[config.mk]
export PLATFORM = asap7
export DESIGN_NAME = dpram_sweep
export DESIGN_NICKNAME = d
export VERILOG_FILES = /design/src/rtl/dpram_sweep_pkg.sv /design/src/rtl/dpram_sweep_seq.sv /design/src/rtl/dpram_sweep.sv
export SDC_FILE = /design/constraint.sdc
export NUM_CORES = 1
export LEC_CHECK = 0
export BUFFER_PORTS_ARGS = -buffer_cell BUFx2_ASAP7_75t_R
export CELL_PAD_IN_SITES_DETAIL_PLACEMENT = 0
export CELL_PAD_IN_SITES_GLOBAL_PLACEMENT = 1
export CORE_UTILIZATION = 41
export CORNER = TC
export DETAILED_ROUTE_END_ITERATION = 16
export HOLD_SLACK_MARGIN = 6.0
export PLACE_DENSITY_LB_ADDON = 0.1
export SLEW_MARGIN = 20
export SYNTH_ARGS = -nofsm -noshare
export SYNTH_HDL_FRONTEND = slang
export SYNTH_SLANG_ARGS = --single-unit
export TNS_END_PERCENT = 10
[constraint.sdc]
# times in ps, capacitances in fF
create_clock -name clk -period 340 [get_ports clk]
set_clock_uncertainty 15 [all_clocks]
set_input_delay 85 -clock clk [delete_from_list [all_inputs] [get_ports clk]]
set_output_delay 85 -clock clk [all_outputs]
set_load 2 [all_outputs]
[src/rtl/dpram_sweep_pkg.sv]
// rtl/dpram_sweep_pkg.sv - shared constants and types for the sweeping dual-port RAM
//
// Purpose: read-mode selectors, sequencer state encoding, collision counter
// width and an index-width helper shared by dpram_sweep and dpram_sweep_seq.
// Ports: none (package).

package dpram_sweep_pkg;

    localparam int RM_WRITE_FIRST = 0;
    localparam int RM_READ_FIRST  = 1;

    localparam int COLL_CNT_W = 16;

    typedef enum logic {
        ST_SWEEP = 1'b0,
        ST_RUN   = 1'b1
    } state_t;

    // A single-word array (LEVEL=0) still needs a one-bit index signal.
    function automatic int idx_width(input int level);
        return (level > 0) ? level : 1;
    endfunction

endpackage

[src/rtl/dpram_sweep_seq.sv]
// rtl/dpram_sweep_seq.sv - SWEEP/RUN sequencer that walks the clear pointer
//
// Purpose: after rst or init, visits every word once (one per cycle) so the
// top level can overwrite it with the clear value, then enters RUN.
// Ports:
//   clk, rst        clock and synchronous active-high reset
//   init            one-cycle clear request, restarts the sweep from word 0
//   busy            registered, high while sweeping
//   sweep_we        sweep write request for the current pointer
//   sweep_addr      word index being cleared

module dpram_sweep_seq
    import dpram_sweep_pkg::*;
#(
    parameter int LEVEL = 1,
    parameter int IW    = 1
) (
    input  logic          clk,
    input  logic          rst,
    input  logic          init,
    output logic          busy,
    output logic          sweep_we,
    output logic [IW-1:0] sweep_addr
);

    localparam logic [IW-1:0] LAST = IW'((1 << LEVEL) - 1);

    state_t        state;
    logic [IW-1:0] ptr;

    always_ff @(posedge clk) begin
        if (rst || init) begin
            state <= ST_SWEEP;
            ptr   <= '0;
            busy  <= 1'b1;
        end else begin
            case (state)
                ST_SWEEP: begin
                    if (ptr == LAST) begin
                        state <= ST_RUN;
                        busy  <= 1'b0;
                    end else begin
                        ptr <= ptr + IW'(1);
                    end
                end
                ST_RUN: begin
                    busy <= 1'b0;
                end
                default: begin
                    state <= ST_SWEEP;
                    ptr   <= '0;
                    busy  <= 1'b1;
                end
            endcase
        end
    end

    assign sweep_we   = (state == ST_SWEEP);
    assign sweep_addr = ptr;

endmodule

[src/rtl/dpram_sweep.sv]
// rtl/dpram_sweep.sv - true dual-port RAM with registered reads and a clear sweep
//
// Purpose: per-level heap store. 2^LEVEL words, registered read on both
// ports, write-first or read-first read-during-write, port A wins a
// same-address double write and raises a one-cycle coll pulse. A clear
// sweep fills the array with INIT_VALUE after rst or init.
// Optional build macro: DPRAM_SWEEP_COLL_CNT_EN builds the 16-bit
// saturating collision counter; otherwise coll_cnt is tied to zero.
// Ports:
//   clk, rst                       clock, synchronous active-high reset
//   init                           one-cycle clear request
//   busy                           high while the clear sweep runs
//   data_a, we_a, addr_a, q_a      port A write data/enable, address, read data
//   data_b, we_b, addr_b, q_b      port B, same as port A
//   coll                           one-cycle pulse after a same-address double write
//   coll_cnt                       saturating collision count

module dpram_sweep
    import dpram_sweep_pkg::*;
#(
    parameter int                    DATA_WIDTH = 32,
    parameter int                    ADDR_WIDTH = 5,
    parameter int                    LEVEL      = 1,
    parameter int                    READ_MODE  = 0,
    parameter logic [DATA_WIDTH-1:0] INIT_VALUE = '0
) (
    input  logic                  clk,
    input  logic                  rst,
    input  logic                  init,
    output logic                  busy,
    input  logic [DATA_WIDTH-1:0] data_a,
    input  logic                  we_a,
    input  logic [ADDR_WIDTH-1:0] addr_a,
    output logic [DATA_WIDTH-1:0] q_a,
    input  logic [DATA_WIDTH-1:0] data_b,
    input  logic                  we_b,
    input  logic [ADDR_WIDTH-1:0] addr_b,
    output logic [DATA_WIDTH-1:0] q_b,
    output logic                  coll,
    output logic [COLL_CNT_W-1:0] coll_cnt
);

    localparam int                    IW        = idx_width(LEVEL);
    localparam logic [ADDR_WIDTH-1:0] ADDR_MASK = ADDR_WIDTH'((1 << LEVEL) - 1);

    logic [DATA_WIDTH-1:0] mem [0:(1 << IW) - 1];

    logic          sweep_we;
    logic [IW-1:0] sweep_addr;

    dpram_sweep_seq #(
        .LEVEL (LEVEL),
        .IW    (IW)
    ) u_seq (
        .clk        (clk),
        .rst        (rst),
        .init       (init),
        .busy       (busy),
        .sweep_we   (sweep_we),
        .sweep_addr (sweep_addr)
    );

    // Upper address bits are masked off; with LEVEL=0 every access is word 0.
    logic [IW-1:0] ea_a;
    logic [IW-1:0] ea_b;
    assign ea_a = IW'(addr_a & ADDR_MASK);
    assign ea_b = IW'(addr_b & ADDR_MASK);

    // rst/init take the edge for the sequencer, so nothing is written then.
    logic accept;
    logic sweep_wr;
    logic wr_a;
    logic wr_b;
    logic same;
    logic hit_coll;
    logic wr_b_eff;

    assign accept   = !rst && !init && !busy;
    assign sweep_wr = sweep_we && !rst && !init;
    assign wr_a     = we_a && accept;
    assign wr_b     = we_b && accept;
    assign same     = (ea_a == ea_b);
    assign hit_coll = wr_a && wr_b && same;
    assign wr_b_eff = wr_b && !(wr_a && same);

    // The sweep borrows port A; user writes never coincide with it.
    logic                  pa_we;
    logic [IW-1:0]         pa_addr;
    logic [DATA_WIDTH-1:0] pa_data;

    assign pa_we   = sweep_wr || wr_a;
    assign pa_addr = sweep_we ? sweep_addr : ea_a;
    assign pa_data = sweep_we ? INIT_VALUE : data_a;

    always_ff @(posedge clk) begin
        if (pa_we) begin
            mem[pa_addr] <= pa_data;
        end
        if (wr_b_eff) begin
            mem[ea_b] <= data_b;
        end
    end

    // Write-first read values: the value the word will hold after this edge,
    // with port A's data taking precedence on a collision.
    logic [DATA_WIDTH-1:0] wf_a;
    logic [DATA_WIDTH-1:0] wf_b;

    assign wf_a = wr_a          ? data_a :
                  (wr_b && same) ? data_b : mem[ea_a];
    assign wf_b = (wr_a && same) ? data_a :
                  wr_b           ? data_b : mem[ea_b];

    always_ff @(posedge clk) begin
        if (rst || init || busy) begin
            q_a <= '0;
            q_b <= '0;
        end else if (READ_MODE == RM_READ_FIRST) begin
            q_a <= mem[ea_a];
            q_b <= mem[ea_b];
        end else begin
            q_a <= wf_a;
            q_b <= wf_b;
        end
    end

    always_ff @(posedge clk) begin
        if (rst) begin
            coll <= 1'b0;
        end else begin
            coll <= hit_coll;
        end
    end

`ifdef DPRAM_SWEEP_COLL_CNT_EN
    logic [COLL_CNT_W-1:0] cnt_q;

    // Cleared only by rst so the count survives clear sweeps.
    always_ff @(posedge clk) begin
        if (rst) begin
            cnt_q <= '0;
        end else if (hit_coll && (cnt_q != '1)) begin
            cnt_q <= cnt_q + COLL_CNT_W'(1);
        end
    end

    assign coll_cnt = cnt_q;
`else
    assign coll_cnt = '0;
`endif

endmodule

# Word level (Yosys, flattened, before mapping)
# Memory sizes are Yosys's and may differ from the RTL's.
# Index checks and enable logic that the tools add are counted.
# classes
n_addsub	1
eq_ne	2
mux	15
bitwise_logic	1
reduce_logical	18
# ops
operator	count
$mux 32	5
$logic_and 1x1->1	11
$mux 1	9
$logic_not 1->1	4
$logic_or 1x1->1	3
$ne 2x1->1 const B	1
$pmux 1 s2	1
$add 1x1->1 const B	1
$eq 1x1->1	1
$not 1->1	1
# word_totals
regBits	68
mem_bits_rw	64
in_bits	79
output_inout_bits	82
wordCells	44
n_memories	1
# memory_table
memory	words	word_bits	rd	rd_clocked_by_memory_dff	write_ports	line_no	text
mem	2	32	2	0	2	dpram_sweep.sv:46	logic [DATA_WIDTH-1:0] mem [0:(1 << IW) - 1];

# Logic depth before layout (Yosys ltp)
# Gate-level depths: netlist of the first run.
# logic_depth
depth_word	9
mapped_depth	6

# By module
# A second synthesis of the first run with hierarchy kept.
# unflattened
cells_unflattened	926
area_unflattened_um2	112.980
# by_module_without_submodules
mod	instances	cells_per_inst	area_per_inst_um2	seq_area_each_um2
dpram_sweep	1	916	111.377	37.616
dpram_sweep_seq	1	10	1.604	0.875

# Worst setup path before layout of the first run
# OpenSTA, ideal clock, no wires.
# synth_timing
path_type	in2reg
startpoint	input port addr_a[0]
endpoint	register q_a[1]
arrival_ps	272.8
slack_ps	45.5
path_stages	6
path_buffers	2
cell_sequence	BUFx6f XOR2x1 OR4x2 BUFx6f AO221x1 OA211x2
# synth_via
elab_chain_len	4
word_cells_on_any_way	5
classes_between	eq/ne (1); mux (2); reduce/logical (1); memory (1)
# synth_rtl
element	line_no	text
from (decl)	dpram_sweep.sv:33	input logic [ADDR_WIDTH-1:0] addr_a,
$eq 1x1->1	dpram_sweep.sv:82	assign same = (ea_a == ea_b);
$logic_and 1x1->1	dpram_sweep.sv:110	(wr_b && same) ? data_b : mem[ea_a];
$mux 32 (*)	dpram_sweep.sv:110	
$mux 32 (*)	dpram_sweep.sv:109	assign wf_a = wr_a ? data_a :
to (signal assigned)	dpram_sweep.sv:119	q_a <= mem[ea_a];
to (signal assigned)	dpram_sweep.sv:122	q_a <= wf_a;
to (decl)	dpram_sweep.sv:34	output logic [DATA_WIDTH-1:0] q_a,
# Mark *: on every way between the ends. The rest lies on a longest branch, timed or not.
# A chain may end at the register's enable or synchronous reset.

# Final worst setup path of the first run
# layout_timing
startpoint	register u_seq.busy
endpoint	output port busy
# layout_rtl
element	line_no	text
from (decl)	dpram_sweep_seq.sv:21	output logic busy,
from (signal assigned)	dpram_sweep_seq.sv:35	busy <= 1'b1;
from (signal assigned)	dpram_sweep_seq.sv:41	busy <= 1'b0;
from (signal assigned)	dpram_sweep_seq.sv:47	busy <= 1'b0;
to (decl)	dpram_sweep.sv:30	output logic busy,
# No word-level cell between the ends.

==> results of run 1 <==
-- worst max-delay path, delay by kind of cell (launching register included) --
kind / cells / cell delay, ps
flip-flops: 1 / 68
buffers and inverters: 2 / 58
-- where the power goes --
group          internal [W]  switching [W]  leakage (nW)  total (W)
Sequential         0.000488     0.00000998          29.0   0.000498
Combinational     0.0000863      0.0000862          93.6   0.000173
Clock              0.000356       0.000191          8.92   0.000547
-- layout make-up --
cell class | instances | area (um^2) | share of cell area, %
Sequential cell | 132 | 38.5 | 29.5
Tap cell | 122 | 3.56 | 2.73
Inverter | 135 | 5.90 | 4.53
Clock buffer | 29 | 5.85 | 4.48
Timing Repair Buffer | 187 | 16.0 | 12.3
Multi-Input combinational cell | 553 | 59.7 | 45.8
Clock inverter | 2 | 0.175 | 0.134
Tie cell | 16 | 0.700 | 0.537
-- worst max-delay path by stage --
stage	endpoint	slack [ps]	cells after the start
finish	busy	31	2
global route	busy	21	2
CTS	busy	29	2
detailed placement	q_b[18]	7	5
global placement	q_b[18]	6	5
floorplan	q_a[1]	45	6
-- cell families after synthesis --
family	count (synthesis)	synth area share, %
AOI/OAI and AO/OA	321	34.8
xor gates and xnor gates	2	0.298
buffers and inverters	244	12.7
DFF	132	34.2
other	1	0.0389
and+or+nand+nor	230	18.0
-- routing by layer --
layer | part of all wire (%) | wire length (um) | global-route usage, %
M6 | 0 | 0 | 0
M3 | 49 | 1590 | 23.3
M5 | 3.0 | 98 | 2.79
M2 | 37 | 1200 | 25.2
M4 | 11 | 341 | 2.94
M7 | 0 | 0 | 0
-- sequential cells by signal, indices dropped and copies added (netlist names) --
name and cells:
mem 64, coll 1, u_seq.state 1, u_seq.busy 1
q_b 32, q_a 32, u_seq.sweep_addr 1
-- stage by stage --
| stage | hold slack [ps] | std cells | area (um^2) |
|---|---|---|---|
| final | 14.4 | 1176 | 130 |
| after global routing | 9.76 | 1176 | 130 |
| after CTS | 12.1 | 1176 | 130 |
| after detailed placement | 42.4 | 1145 | 124 |
| after global placement | 43.0 | 1145 | 124 |
| after floorplan | 39.3 | 945 | 113 |
-- synthesized netlist by cell type (all sizes together) --
library cell	n
AND2	71
OR3	4
OA211	86
OA22	64
OR2	2
AND3	75
TIELO	1
OA21	10
NOR2	34
AO32	32
AOI21	1
AND4	3
DFFHQN	132
XOR2	1
INV	135
XNOR2	1
AO21	64
AND5	1
NAND2	37
BUF	109
AO221	64
OR4	3
==> impl_metrics.py, run 1 <==
metrics = {
    "run_status": {
        "status": "complete, no violations",
    },
    "routing": {
        "drc": 0,
        "vias": 9490,
        "drtIter0Drc": 313,
        "postRouteAntennaNets": 0,
        "totalWireLength_mm": 3.23,
        "viasPerCell": 8.07,
        "first_pass_iters": 4,
        "wl_per_cell_um": 2.75,
    },
    "timing": {
        "hold_viol_final": 0,
        "maxSlewViolCount": 0,
        "max_freq_mhz": 3240,
        "period_minus_slack_ps": 309,
        "setup_tns_ps": 0,
        "rsz0062_at_grt": "no",
        "finalSetupViolCount": 0,
        "fin_crit_sh_pct": 90.9,
        "finalWorstSetupSlack_ps": 30.9,
        "worst-slew-pin-transition_ps": 100,
        "relSlewSlack_pct": 68.6,
    },
    "cts": {
        "root_buffer": "BUFx4",
        "cts_hold_buffers": 0,
        "post_cts_resized": 0,
        "cts.sinks": 132,
        "cts_tree": "built",
        "clk_latency_ps": 84,
        "cts.path.max_buffers": 2,
        "cts_setup_buffers": 0,
        "clk_pin_slew_ps": 16,
        "htreeDepth": 4,
        "numCtsBuffers": 17,
    },
    "worst_hold_path": {
        "hold_class": "input pin to register",
        "worstHoldPathCells": 2,
        "holdCritStartpoint": "data_b[20]",
        "hold_end": "mem[1][20]",
    },
    "global_route": {
        "grt_max_degree": 66,
        "grt_first_pass_wirelength_mm": 4.78,
        "grt_usage_pct": 11.2,
        "grt-ovfl-total": 0,
        "grt_pass1_vias": 8630,
    },
    "worst_setup_path": {
        "r2r_setup_slack_ps": 39,
        "crit_chain": "INVx1 -> BUFx2",
        "cp_slowest_cell": "DFFHQNx1",
        "start_kind": "register",
        "critPathRequiredTime_ps": 240,
        "cp.arrival_ps": 209,
        "regToRegStartpoint": "u_seq.state",
        "cp-end-kind": "primary output",
        "reg2reg_depth": 5,
        "cp_max_fo": 6,
        "critPathKind": "register to primary output",
        "max_stage_delay_ps": 68,
        "startpoint": "u_seq.busy",
        "timing.rr.end": "mem[0][13]",
    },
    "floorplanning": {
        "ios": 161,
        "num_rows": 61,
        "start_util_pct": 41.4,
        "core_area_um2": 272,
        "die_x_um": 18.6,
        "dieArea_um2": 345,
        "fp.dieH_um": 18.6,
    },
    "synthesis": {
        "avgSynthCellArea_um2": 0.121,
        "yosys.area.top_type": "DFFHQNx1",
        "synth-seq-cells": 132,
        "synth_cell_types": 25,
        "yosysTopAreaCellShare_pct": 34.2,
        "synthTopCellsByArea": "DFFHQNx1, OA211x2, AO221x1, OA22x2, BUFx2",
        "netlist_area_um2": 113,
        "synth-seq-area-share_pct": 34.2,
        "synth_warnings": 1,
        "syn_inst": 930,
    },
    "placed_design": {
        "globalplace.congestion": 0.565,
        "io_buffers": 136,
        "dp_hpwl_mm": 2.07,
        "post-place-ws_ps": 6.62,
    },
    "pwr": {
        "power.total_w": 0.00122,
        "power.density_mw_per_mm2": 9330,
        "power.leakage_nw": 132,
        "peakVddDrop_mv": 3.47,
    },
    "finish": {
        "fin_nets": 1121,
        "layout_common_cells": "BUFx2, INVx1, DFFHQNx1, OA211x2, AND3x1",
        "layout_commonest_cell": "BUFx2",
        "syn2layout_area_growth_pct": 15.9,
        "post-route-util_pct": 47.9,
        "drive_gt1_share_pct": 43.0,
        "n_antenna_cell": 0,
        "fill_cells": 1448,
    },
    "job": {
        "maxCapViolCount": 0,
    },
}
No activity file was read; power rests on OpenSTA's default activity.
==> inputs of run 2 (changes only) <==
REMOVE_ABC_BUFFERS = 1   (was default)
==> run 2 against run 1 <==
Clock power increased by 4.4%. Total power increased by 1.7%. Worst setup slack got worse by 6.5 ps. Final cell count unchanged. Design area decreased by 0.34%. Largest cell class unchanged. Worst hold slack got worse by 2.2 ps. Sequential power barely moved.
==> impl_metrics.py, run 2 (same netlist as run 1, synthesis figures left out) <==
metrics = {
    "run_status": {
        "status": "complete, no violations",
    },
    "cts": {
        "cts_tree": "built",
        "cts.sinks": 132,
        "htreeDepth": 4,
        "post_cts_resized": 0,
        "cts_setup_buffers": 0,
        "cts_hold_buffers": 0,
        "clk_pin_slew_ps": 18,
        "cts.path.max_buffers": 2,
        "clk_latency_ps": 85,
        "numCtsBuffers": 17,
        "root_buffer": "BUFx4",
    },
    "finish": {
        "fin_area_um2": 130,
        "n_antenna_cell": 0,
        "layout_commonest_cell": "BUFx2",
        "fin_nets": 1120,
        "layout_common_cells": "BUFx2, INVx1, DFFHQNx1, OA211x2, AND3x1",
        "largest_reg_flops": 64,
        "fin_cells": 1176,
        "regMostFlops": "mem",
        "syn2layout_area_growth_pct": 15.5,
        "drive_gt1_share_pct": 43.0,
        "top_regs": "mem x64, q_a x32, q_b x32",
    },
    "timing": {
        "hold_ws_ps": 12.2,
        "finalSetupViolCount": 0,
        "max_freq_mhz": 3170,
        "worst-slew-pin-transition_ps": 109,
        "period_minus_slack_ps": 316,
        "setup_tns_ps": 0,
        "relSlewSlack_pct": 65.8,
        "hold_viol_final": 0,
        "finalWorstSetupSlack_ps": 24.4,
        "rsz0062_at_grt": "no",
        "maxSlewViolCount": 0,
        "fin_crit_sh_pct": 92.8,
    },
    "worst_hold_path": {
        "hold_end": "mem[0][15]",
        "worstHoldPathCells": 2,
        "holdCritStartpoint": "data_b[15]",
        "hold_class": "input pin to register",
    },
    "floorplanning": {
        "dieArea_um2": 345,
        "num_rows": 61,
        "start_util_pct": 41.4,
        "core_area_um2": 272,
        "ios": 161,
        "fp.dieH_um": 18.6,
        "die_x_um": 18.6,
    },
    "routing": {
        "viasPerCell": 7.98,
        "vias": 9389,
        "drc": 0,
        "postRouteAntennaNets": 0,
        "first_pass_iters": 4,
        "drtIter0Drc": 314,
        "wl_per_cell_um": 2.76,
        "totalWireLength_mm": 3.25,
    },
    "worst_setup_path": {
        "critPathKind": "register to primary output",
        "timing.rr.end": "q_a[19]",
        "reg2reg_depth": 5,
        "cp-end-kind": "primary output",
        "cp.arrival_ps": 216,
        "cp_max_fo": 6,
        "regToRegStartpoint": "u_seq.busy",
        "start_kind": "register",
        "r2r_setup_slack_ps": 63,
        "critPathRequiredTime_ps": 240,
    },
    "placed_design": {
        "dp_hpwl_mm": 2.08,
        "placed_area_um2": 124,
        "placed_cells": 1144,
        "post-place-ws_ps": 14.6,
        "io_buffers": 136,
        "globalplace.congestion": 0.551,
    },
    "job": {
        "maxCapViolCount": 0,
    },
    "global_route": {
        "grt-ovfl-total": 0,
        "grt_first_pass_wirelength_mm": 4.77,
        "grt_max_degree": 49,
        "grt_pass1_vias": 8648,
        "grt_usage_pct": 11.2,
    },
    "pwr": {
        "power.density_mw_per_mm2": 9520,
        "power.leakage_nw": 130,
        "peakVddDrop_mv": 3.47,
    },
}
-- run 2: changes by cell type in the layout (fill, tap and decap cells not counted) --
cell    before  now
BUFx10      22   19
INVx3        1    3
INVx5        1    3
BUFx3       33   34
BUFx4f       2    1
BUFx6f      16   15
-- run 2: area by class of cell --
type / count / area [um^2]
tie cells: 16 / 0.700
multi-input cells: 553 / 59.7
flip-flops and latches: 132 / 38.5
inverters: 135 / 5.90
clock inverters: 6 / 0.525
fillers: 1504 / 142
clock buffers: 26 / 5.79
repair buffers: 186 / 15.3
well taps: 122 / 3.56
-- run 2: power breakdown --
| part | internal [W] | switching [W] |
|---|---|---|
| combinational | 0.0000843 | 0.0000856 |
| clock | 0.000367 | 0.000204 |
| sequential | 0.000487 | 0.00000999 |
| total | 0.000938 | 0.000300 |
-- run 2: metrics by stage --
step	utilization (%)	power, W
floorplan	-	0.000618
global placement	45.4	0.000682
detailed placement	45.4	0.000681
CTS	47.8	0.00124
global route	47.8	0.00126
finish	47.8	0.00124
-- run 2: layer usage --
metal | wire length, um | global-route usage, % | vias up
M2 | 1240 | 25.6 | 5089
M3 | 1570 | 23.1 | 668
M5 | 102 | 2.58 | 0
M1 | - | - | 3518
M6 | 0 | 0 | 0
M7 | 0 | 0 | -
M4 | 343 | 3.08 | 114
-- run 2: worst max-delay path by stage --
stage / from / to / slack [ps] / cells after the start
after floorplan: addr_b[0] / mem[1][0] / -34 / 4
after global placement: addr_b[0] / mem[1][9] / 15 / 6
after detailed placement: addr_b[0] / mem[0][17] / 15 / 6
after CTS: u_seq.busy / busy / 22 / 2
after global routing: u_seq.busy / busy / 14 / 2
final: u_seq.busy / busy / 24 / 2
-- run 2: worst max-delay path, stage by stage (launching register included) --
cell	delay, ps
DFFHQNx1	68
INVx1	32
BUFx2	30
==> inputs of run 3 (changes only) <==
CORE_UTILIZATION = 44   (was 41)
RECOVER_POWER = 25   (was default)
==> run 3 against run 2 <==
Total power down 4.2%. First-iteration DRC count down 7.0%. Sequential share of layout area up 0.17 points. Largest cell class unchanged. Clock power down 9.1%. Clock-buffer cell count down 2. Worst hold slack better by 0.93 ps. Via count up 0.34%. Routed wire length down 3.0%. Die area down 6.1%. Sequential power about the same.
==> impl_metrics.py, run 3 (same netlist as run 1, synthesis figures left out) <==
metrics = {
    "run_status": {
        "status": "complete, no violations",
    },
    "pwr": {
        "power.density_mw_per_mm2": 9170,
        "power.leakage_nw": 129,
        "peakVddDrop_mv": 3.37,
    },
    "placed_design": {
        "globalplace.congestion": 0.572,
        "dp_hpwl_mm": 2.05,
        "placed_cells": 1143,
        "io_buffers": 136,
        "placed_area_um2": 124,
    },
    "finish": {
        "fin_area_um2": 129,
        "n_antenna_cell": 0,
        "layout_commonest_cell": "BUFx2",
        "fill_cells": 1400,
        "fin_cells": 1175,
        "top_regs": "mem x64, q_a x32, q_b x32",
        "largest_reg_flops": 64,
        "syn2layout_area_growth_pct": 14.8,
        "regMostFlops": "mem",
        "fin_nets": 1125,
        "layout_common_cells": "BUFx2, INVx1, DFFHQNx1, OA211x2, AND3x1",
        "post-route-util_pct": 51.8,
        "drive_gt1_share_pct": 43.2,
    },
    "worst_setup_path": {
        "max_stage_delay_ps": 68,
        "path_depth": 2,
        "r2r_setup_slack_ps": 50,
        "reg2reg_depth": 5,
        "crit_chain": "INVx1 -> BUFx2",
        "cp.arrival_ps": 212,
        "critPathKind": "register to primary output",
        "startpoint": "u_seq.busy",
        "critPathRequiredTime_ps": 240,
        "start_kind": "register",
        "critPathCapture": "busy",
        "critPathBufInv": 2,
        "timing.rr.end": "q_b[23]",
        "cp-end-kind": "primary output",
        "path_delay_family": "flip-flops",
        "cp_slowest_cell": "DFFHQNx1",
        "regToRegStartpoint": "u_seq.busy",
        "cp_max_fo": 6,
    },
    "timing": {
        "setup_tns_ps": 0,
        "worst-slew-pin-transition_ps": 121,
        "hold_ws_ps": 13.1,
        "max_freq_mhz": 3200,
        "hold_viol_final": 0,
        "rsz0062_at_grt": "no",
        "fin_crit_sh_pct": 91.8,
        "finalSetupViolCount": 0,
        "period_minus_slack_ps": 312,
        "maxSlewViolCount": 0,
        "relSlewSlack_pct": 62.1,
    },
    "cts": {
        "cts.path.max_buffers": 2,
        "cts_hold_buffers": 0,
        "numCtsBuffers": 17,
        "htreeDepth": 4,
        "cts_tree": "built",
        "clk_pin_slew_ps": 17,
        "post_cts_resized": 0,
        "root_buffer": "BUFx4",
        "cts.sinks": 132,
        "clk_latency_ps": 84,
        "cts_setup_buffers": 0,
    },
    "routing": {
        "wl_per_cell_um": 2.68,
        "drc": 0,
        "first_pass_iters": 4,
        "viasPerCell": 8.02,
        "totalWireLength_mm": 3.15,
        "vias": 9421,
        "postRouteAntennaNets": 0,
        "drtIter0Drc": 292,
    },
    "global_route": {
        "grt_max_degree": 52,
        "grt-ovfl-total": 0,
        "grt_pass1_vias": 8600,
        "grt_usage_pct": 11.6,
        "grt_first_pass_wirelength_mm": 4.66,
    },
    "floorplanning": {
        "num_rows": 58,
        "fp.dieH_um": 18.0,
        "start_util_pct": 45.1,
        "core_area_um2": 249,
        "ios": 161,
        "dieArea_um2": 324,
        "die_x_um": 18.0,
    },
    "job": {
        "maxCapViolCount": 0,
    },
    "worst_hold_path": {
        "hold_class": "input pin to register",
    },
}
run 3: worst min path at each step:
stage | start | end | slack [ps] | cells past startpoint
2_1_floorplan | u_seq.sweep_addr | u_seq.sweep_addr | 39 | 1
3_3_place_gp | u_seq.sweep_addr | u_seq.sweep_addr | 41 | 1
3_5_place_dp | u_seq.sweep_addr | u_seq.sweep_addr | 42 | 1
4_1_cts | data_b[18] | mem[1][18] | 12 | 2
5_1_grt | data_b[2] | mem[0][2] | 9 | 2
6_report | data_b[2] | mem[0][2] | 13 | 2
run 3: layer usage:
| layer | vias to the layer above | track usage [%] | routed length (um) |
|---|---|---|---|
| M7 | - | 0 | 0 |
| M6 | 0 | 0 | 0 |
| M5 | 2 | 2.82 | 98 |
| M4 | 101 | 3.18 | 364 |
| M3 | 704 | 23.7 | 1510 |
| M2 | 5086 | 26.5 | 1170 |
| M1 | 3528 | - | - |
run 3: final cells by class:
type,count,area [um^2],area share (%)
timing repair buffer,191,15.3,11.8
tie,16,0.700,0.542
tap,116,3.38,2.62
multi-input combinational,553,59.7,46.2
clock buffer,24,5.04,3.90
clock inverter,8,0.671,0.519
inverter,135,5.90,4.57
sequential,132,38.5,29.8
run 3: metrics by stage:
stage	worst slack, ps	power (W)
global placement	15.3	0.000680
detailed placement	15.2	0.000681
finish	27.8	0.00119
floorplan	-34.0	0.000618
global route	17.8	0.00121
CTS	27.2	0.00119
run 3: worst register-to-register path, delay by kind of cell, from the launching register on:
family                 cells  stage delay, ps
buffers and inverters      2             114
flip-flops                 1              68
AND/OR/NAND/NOR            2              53
AO/OA/AOI/OAI              1              26
run 3: power by group:
part           switching [W]  total, W  internal, W
logic              0.0000853  0.000169    0.0000837
clock network       0.000200  0.000519     0.000319
registers          0.0000101  0.000498     0.000487
total               0.000295   0.00119     0.000891
